<file path="src/rtl/instr_fetch.sv">
// Instruction fetch sequencer for the multicycle core.
// Walks a program counter through a synchronous program ROM. Each instruction
// word (and, for mvi, its trailing immediate word) is handed to the core on DIN
// with Run high, and the next fetch waits for the core's Done.
//
// Handshake: Run is a registered enable that is high only while the current
// word(s) are being executed. The core completes by pulsing Done, which is
// sampled on a rising edge only while Run is high. Done at any other time is
// ignored. Start is a level request that is sampled only in IDLE and HALT.
//
// A supervision counter limits how long an instruction may run without Done.
// Reaching the limit parks the block in ERROR until reset.
module instr_fetch #(
   parameter int               ADDR_W   = 8,
   parameter logic [ADDR_W-1:0] RESET_PC = '0,
   parameter logic [3:0]       HALT_OP  = 4'hF,
   parameter logic [3:0]       MVI_OP   = 4'h1,
   parameter int               TIMEOUT  = 16
) (
   input  logic              Clock,
   input  logic              Resetn,
   input  logic              Start,
   output logic [ADDR_W-1:0] rom_addr,
   input  logic [15:0]       rom_data,
   output logic [15:0]       DIN,
   output logic              Run,
   input  logic              Done,
   output logic [ADDR_W-1:0] pc,
   output logic              Halted,
   output logic              Error,
   output logic [2:0]        state_o
);

   localparam int CNT_W = $clog2(TIMEOUT + 1);
   localparam logic [CNT_W-1:0] TIMEOUT_C = CNT_W'(TIMEOUT);

   typedef enum logic [2:0] {
      S_IDLE      = 3'd0,
      S_FETCH     = 3'd1,
      S_LATCH     = 3'd2,
      S_FETCH_IMM = 3'd3,
      S_LATCH_IMM = 3'd4,
      S_EXEC      = 3'd5,
      S_HALT      = 3'd6,
      S_ERROR     = 3'd7
   } state_e;

   state_e            state_q, state_d;
   logic [ADDR_W-1:0] pc_q, pc_d;
   logic [ADDR_W-1:0] rom_addr_q, rom_addr_d;
   logic [15:0]       instr_q, instr_d;
   logic [15:0]       imm_q, imm_d;
   logic [15:0]       din_q, din_d;
   logic [CNT_W-1:0]  cnt_q, cnt_d;
   logic              run_q, run_d;
   logic              halted_q, halted_d;
   logic              error_q, error_d;

   logic [CNT_W-1:0]  cnt_inc;
   logic              instr_is_mvi;

   assign cnt_inc      = cnt_q + 1'b1;
   assign instr_is_mvi = (instr_q[3:0] == MVI_OP);

   // Next-state, datapath updates and registered output values.
   always_comb begin
      state_d    = state_q;
      pc_d       = pc_q;
      rom_addr_d = rom_addr_q;
      instr_d    = instr_q;
      imm_d      = imm_q;
      din_d      = din_q;
      cnt_d      = cnt_q;

      case (state_q)
         S_IDLE: begin
            if (Start) state_d = S_FETCH;
         end
         S_FETCH: begin
            rom_addr_d = pc_q;
            state_d    = S_LATCH;
         end
         S_LATCH: begin
            instr_d = rom_data;
            pc_d    = pc_q + 1'b1;
            if (rom_data[3:0] == HALT_OP) begin
               // DIN keeps showing the halt word while parked.
               din_d   = rom_data;
               state_d = S_HALT;
            end else if (rom_data[3:0] == MVI_OP) begin
               state_d = S_FETCH_IMM;
            end else begin
               din_d   = rom_data;
               state_d = S_EXEC;
            end
         end
         S_FETCH_IMM: begin
            rom_addr_d = pc_q;
            state_d    = S_LATCH_IMM;
         end
         S_LATCH_IMM: begin
            imm_d   = rom_data;
            pc_d    = pc_q + 1'b1;
            // The core captures the mvi word first; the immediate follows.
            din_d   = instr_q;
            state_d = S_EXEC;
         end
         S_EXEC: begin
            if (Done) begin
               // Done beats a simultaneous timeout.
               cnt_d   = '0;
               state_d = S_FETCH;
            end else begin
               cnt_d = cnt_inc;
               din_d = instr_is_mvi ? imm_q : instr_q;
               if (cnt_inc == TIMEOUT_C) state_d = S_ERROR;
            end
         end
         S_HALT: begin
            if (Start) state_d = S_FETCH;
         end
         S_ERROR: begin
            state_d = S_ERROR;
         end
         default: begin
            state_d = S_IDLE;
         end
      endcase

      run_d    = (state_d == S_EXEC);
      halted_d = (state_d == S_HALT);
      error_d  = error_q | (state_d == S_ERROR);
   end

   // State and datapath registers; reset clears everything asynchronously.
   always_ff @(posedge Clock or negedge Resetn) begin
      if (!Resetn) begin
         state_q    <= S_IDLE;
         pc_q       <= RESET_PC;
         rom_addr_q <= RESET_PC;
         instr_q    <= '0;
         imm_q      <= '0;
         din_q      <= '0;
         cnt_q      <= '0;
         run_q      <= 1'b0;
         halted_q   <= 1'b0;
         error_q    <= 1'b0;
      end else begin
         state_q    <= state_d;
         pc_q       <= pc_d;
         rom_addr_q <= rom_addr_d;
         instr_q    <= instr_d;
         imm_q      <= imm_d;
         din_q      <= din_d;
         cnt_q      <= cnt_d;
         run_q      <= run_d;
         halted_q   <= halted_d;
         error_q    <= error_d;
      end
   end

   assign rom_addr = rom_addr_q;
   assign DIN      = din_q;
   assign Run      = run_q;
   assign pc       = pc_q;
   assign Halted   = halted_q;
   assign Error    = error_q;
   assign state_o  = state_q;

endmodule
</file>
<file path="config.mk">
export PLATFORM = ihp-sg13g2
export DESIGN_NAME = instr_fetch
export DESIGN_NICKNAME = d
export VERILOG_FILES = /design/src/rtl/instr_fetch.sv
export SDC_FILE = /design/constraint.sdc
export NUM_CORES = 1
export LEC_CHECK = 0
export BUFFER_PORTS_ARGS = -buffer_cell sg13g2_buf_2
export CAP_MARGIN = 30
export CORE_AREA = 20 20 123 126
export DETAILED_ROUTE_END_ITERATION = 7
export DIE_AREA = 0 0 143 146
export HOLD_SLACK_MARGIN = 0.06
export PLACE_DENSITY = 0.82
export RECOVER_POWER = 50
export SYNTH_ARGS = -nofsm -noshare
export SYNTH_HDL_FRONTEND = slang
export SYNTH_SLANG_ARGS = --single-unit
export TNS_END_PERCENT = 30
</file>
<file path="constraint.sdc">
create_clock -name Clock -period 3.1 [get_ports Clock]
set_input_delay 0.465 -clock Clock [delete_from_list [all_inputs] [get_ports Clock]]
set_output_delay 0.465 -clock Clock [all_outputs]
set_load 0.01 [all_outputs]
</file>
==> results.toml, run 1 <==
[cts]
hold_buffers = 0
cts_sinks = 75
cts_buffers = 17
clk_pin_slew_worst_paths_ns = 0.03
cts_root_buf = "buf_4"
postCtsSetupRepairBufs = 0
cts_max_path_buffers = 2
htree_num_levels = 4
clk_latency_ns = 0.33
cts_tree = "built"
cts_resized = 0

[synthesis]
synth.most_common_cell = "dfrbpq_1"
synth_warnings = 1
ys_ff_latch = 75
syn_area_um2 = 6230
synth.top_cells.by_area = "dfrbpq_1, mux2_1, o21ai_1"
seq_area_frac_synth_pct = 59.0
synth_cells = 299
synth.distinct_cells = 31
yosys.area.top_type = "dfrbpq_1"
avgSynthCellArea_um2 = 20.8
syn_nets = 319
synth_flop_cell = "dfrbpq_1"
synth_common_cells = "dfrbpq_1, mux2_1, o21ai_1, nand2_1, nor2_1"
synth_top_area_share_pct = 59.0

[min_path]
worstHoldPathType = "reg2reg"

[die]
die_h_um = 146
nWellTaps = 0
io_pins = 58
die-area_um2 = 20900
rows = 27
dieWidth_um = 143
start_util_pct = 59.4
placeableCoreArea_um2 = 10500

[detailed_routing]
via_per_inst = 6.29
routed_wl_mm = 10.8
post_drt_wl_per_cell_um = 27.8
drc = 0
ant_nets = 0
dr.pass1.iters = 6
drt_iter0_drc = 133
vias = 2448

[timing]
fmax_ghz = 0.639
rsz0062_at_grt = "no"
maxSlewHeadroom_pct = 83.6
slew_viol_final = 0
period_minus_slack_ns = 1.56
finalSetupViolations = 0
fin_setup_tns_ns = 0
drv_fanout = 1
finalWorstSetupSlack_ns = 1.54
fin_crit_sh_pct = 50.5
hold_violations = 0
max_slew.worst_pin.slew_ns = 0.412
fin_skew_ns = 0.00312

[outcome]
violations = "fanout limit"
outcome = "finished with violations"

[final_layout]
fin_cells = 389
drive_above_1_share_pct = 17.0
num-nets-final = 406
area_growth_pct = 14.0
register_area_um2 = 3670
multi_input_area_um2 = 2270
num_antenna_cells = 0
n_fill_cell = 508

[grt]
grt_overflow = 0
grt_pass1_wl_mm = 17.2
grt_use_total_pct = 7.43
grt_max_degree = 17
grt_pass1_vias = 2546
antenna_found_initial = 0

[placement]
dp_hpwl_mm = 8.23
place_ws_ns = 1.55
portBuffers = 57
placed_cells = 367
place_congestion = 0.486

[power_and_ir_drop]
worst_ir_drop_vdd_mv = 6.12
power_density_nw_per_um2 = 530
cellLeakagePower_nw = 255

[worst_setup_path]
setup.worst_path.start_class = "flip-flop"
cp.required_ns = 3.32
path_max_fanout = 8
arrival_ns = 1.78
worst_setup_path_end_kind = "flip-flop"
crit_type = "reg2reg"

[flow_run]
cap_viol_max_count = 0
==> per-stage QoR <==
stage | total power, mW | cell area, um^2 | util [%] | hold slack (ns)
final | 3.76 | 7100 | 67.7 | 0.280
after global routing | 3.95 | 7100 | 67.7 | 0.289
after CTS | 3.80 | 7130 | 68.0 | 0.284
after detailed placement | 3.15 | 6710 | 64.0 | 0.275
after global placement | 3.09 | 6710 | 64.0 | 0.271
after floorplan | 2.84 | 6230 | - | 0.273
==> critical path: stages (launching register included) <==
cell      delay (ns)
dfrbpq_1        0.24
nand2b_1        0.17
nor2_1          0.30
buf_1           0.28
buf_1           0.24
mux2_1          0.21
==> kinds of logic (layout without fill, tap and decap cells) <==
family,count (synthesis),in the layout,synth area share [%]
DFF,75,75,59.0
AOI/OAI and AO/OA,60,60,9.15
xor gates and xnor gates,9,9,2.10
muxes,49,49,14.3
and+or+nand+nor,82,82,11.1
buffers and inverters,24,114,4.37
==> cell usage in the layout (no fill, tap or decap), types with 2 or more instances in the layout <==
cell      instances
nor2_1           25
xor2_1            2
a21o_1            2
inv_1            12
nand3_1           3
nor2b_1           4
nand4_1           3
o21ai_1          49
dfrbpq_1         75
buf_1            40
buf_8            16
and2_1            4
or2_1             2
nand2b_1          5
buf_2            44
nand2_1          28
mux2_1           49
a21oi_2           2
a21oi_1           5
nand3b_1          2
xnor2_1           7
and3_1            2
==> layer usage <==
layer / wire (um) / share of wire (%) / track usage (%) / vias up
Metal1: - / - / - / 1267
Metal4: 274 / 2.5 / 0.0656 / 0
Metal2: 5980 / 55 / 19.7 / 1125
Metal5: 0 / 0 / 0 / -
Metal3: 4570 / 42 / 10.9 / 56
==> registers in the layout (all words and copies together), names as in the netlist <==
signal    flops
imm_q        16
cnt_q         5
Halted        1
pc            8
Error         1
DIN          16
state_o       3
rom_addr      8
Run           1
instr_q      16
==> cell type report <==
cell class,count,share of cell area [%]
Clock buffer,17,5.52
Sequential cell,75,51.8
Clock inverter,5,0.383
Timing Repair Buffer,84,9.71
Inverter,8,0.639
Multi-Input combinational cell,200,32.0
==> path summary, 6_finish.rpt <==
check	start	to	slack (ns)	depth (start not counted)
min in group asynchronous	Resetn	instr_q[9]	0.38	1
setup / recovery	state_o[2]	imm_q[14]	1.54	5
hold / removal	Error	Error	0.28	1
setup reg to reg	state_o[2]	imm_q[14]	1.54	5
max in group asynchronous	Resetn	rom_addr[6]	1.95	4
hold reg to reg	Error	Error	0.28	1
==> where the power goes <==
group,internal (mW),switching (mW)
sequential,1.91,0.167
clock,0.393,0.246
combinational,0.505,0.537
No activity file was read; power rests on OpenSTA's default activity.
==> run 2, diff against run 1 <==
--- a/config.mk
+++ b/config.mk
@@ -7,11 +7,11 @@
 export LEC_CHECK = 0
 export BUFFER_PORTS_ARGS = -buffer_cell sg13g2_buf_2
 export CAP_MARGIN = 30
-export CORE_AREA = 20 20 123 126
+export CORE_AREA = 20 20 127 130
 export DETAILED_ROUTE_END_ITERATION = 7
-export DIE_AREA = 0 0 143 146
+export DIE_AREA = 0 0 147 150
 export HOLD_SLACK_MARGIN = 0.06
-export PLACE_DENSITY = 0.82
+export PLACE_DENSITY = 0.77
 export RECOVER_POWER = 50
 export SYNTH_ARGS = -nofsm -noshare
 export SYNTH_HDL_FRONTEND = slang
==> constraint.sdc (replaced) <==
create_clock -name Clock -period 1.55 [get_ports Clock]
set_input_delay 0.2325 -clock Clock [delete_from_list [all_inputs] [get_ports Clock]]
set_output_delay 0.2325 -clock Clock [all_outputs]
set_load 0.01 [all_outputs]
==> results.toml, run 2 (synthesized netlist as in run 1, its figures left out) <==
[outcome]
outcome = "finished with violations"
violations = "fanout limit"

[timing]
drv_fanout = 1
maxSlewHeadroom_pct = 84.9
finalSetupViolations = 0
fmax_ghz = 0.750
rsz0062_at_grt = "no"
period_minus_slack_ns = 1.33
fin_skew_ns = 0.00609
finalWorstSetupSlack_ns = 0.216
max_slew.worst_pin.slew_ns = 0.379
hold_violations = 0
fin_setup_tns_ns = 0
slew_viol_final = 0
fin_crit_sh_pct = 86.0

[cts]
cts_max_path_buffers = 2
hold_buffers = 0
cts_sinks = 75
postCtsSetupRepairBufs = 0
cts_tree = "built"
clk_latency_ns = 0.33
cts_buffers = 17
clk_pin_slew_worst_paths_ns = 0.03
htree_num_levels = 4
cts_resized = 0
cts_root_buf = "buf_4"

[worst_setup_path]
cp_slowest_cell = "dfrbpq_1"
cp.required_ns = 1.75
crit_type = "reg2reg"
path_max_fanout = 8
setup.worst_path.start_class = "flip-flop"
r2r-end = "DIN[13]"
reg2reg_setup_slack_ns = 0.22
arrival_ns = 1.54
path_cells = "buf_2 -> nand4_1 -> buf_1 -> mux2_1 -> nor2_1 -> o21ai_1"
worst_setup_path_end_kind = "flip-flop"
rr_worst_depth = 6
timing.rr.start = "state_o[0]"
max_stage_delay_ns = 0.26

[grt]
antenna_found_initial = 0
grt_pass1_vias = 2563
grt_max_degree = 17
grt_pass1_wl_mm = 16.5
grt_use_total_pct = 6.76
grt_overflow = 0

[placement]
portBuffers = 57
dpl_cell_area_um2 = 6800
place_ws_ns = 0.227
dp_hpwl_mm = 7.91
place_congestion = 0.490

[detailed_routing]
via_per_inst = 6.06
vias = 2404
drc = 0
ant_nets = 0
dr.pass1.iters = 4
post_drt_wl_per_cell_um = 25.6
routed_wl_mm = 10.2
drt_iter0_drc = 127

[die]
die-area_um2 = 22100
dieWidth_um = 147
start_util_pct = 55.2
placeableCoreArea_um2 = 11300
die_h_um = 150
nWellTaps = 0
io_pins = 58
rows = 28

[min_path]
hold_path_end = "imm_q[11]"
min_from = "rom_data[11]"
hold_depth = 2
worstHoldPathType = "in2reg"

[final_layout]
num-nets-final = 414
final_common_cell = "dfrbpq_1"
multi_input_area_um2 = 2280
post-route-util_pct = 63.7
area_growth_pct = 15.4
num_antenna_cells = 0
register_area_um2 = 3670
n_fill_cell = 552
postLayoutCellArea_um2 = 7190
drive_above_1_share_pct = 17.6
mostFrequentLayoutCells = "dfrbpq_1, mux2_1, o21ai_1"

[flow_run]
cap_viol_max_count = 0

[power_and_ir_drop]
worst_ir_drop_vdd_mv = 12.5
cellLeakagePower_nw = 302
power_density_nw_per_um2 = 1050
==> run 2: changes by cell type in the layout (fill, tap and decap cells not counted), sizes merged <==
cell	before	now
buf	101	109
==> run 2: per-layer routing <==
metal | vias up | track usage (%) | wire [um]
Metal1 | 1283 | - | -
Metal2 | 1091 | 17.8 | 5560
Metal3 | 30 | 10.2 | 4390
Metal4 | 0 | 0 | 228
Metal5 | - | 0 | 0
==> run 2: per-stage QoR <==
stage                     hold WS [ns]  power (mW)  cells
after floorplan                  0.273        5.67    299
after global placement           0.272        6.26    375
after detailed placement         0.276        6.32    375
after CTS                       0.0886        7.61    397
after global routing            0.0707        7.92    397
final                            0.110        7.52    397
==> run 2: final cells by class <==
cell class / instances / share of cell area, %
clock buffer: 17 / 5.45
clock inverter: 5 / 0.379
inverter: 8 / 0.631
multi-input combinational: 200 / 31.7
sequential: 75 / 51.1
timing repair buffer: 92 / 10.7
==> run 2: worst max-delay path, delay by kind of cell (launching register included) <==
family | cells | cell delay, ns
buf+inv | 2 | 0.41
flops | 1 | 0.26
simple gates | 2 | 0.25
mux | 1 | 0.19
compound gates | 1 | 0.09
==> run 2: how the worst max path moves through the flow <==
stage | from | endpoint
final | state_o[0] | DIN[13]
after global routing | state_o[0] | DIN[14]
after CTS | state_o[0] | DIN[13]
after detailed placement | state_o[0] | DIN[11]
after global placement | state_o[0] | DIN[14]
after floorplan | state_o[1] | pc[7]
==> run 2: where the power goes <==
part           internal, mW  switching [mW]
clock network         0.786           0.485
registers              3.82           0.321
logic                  1.05            1.05
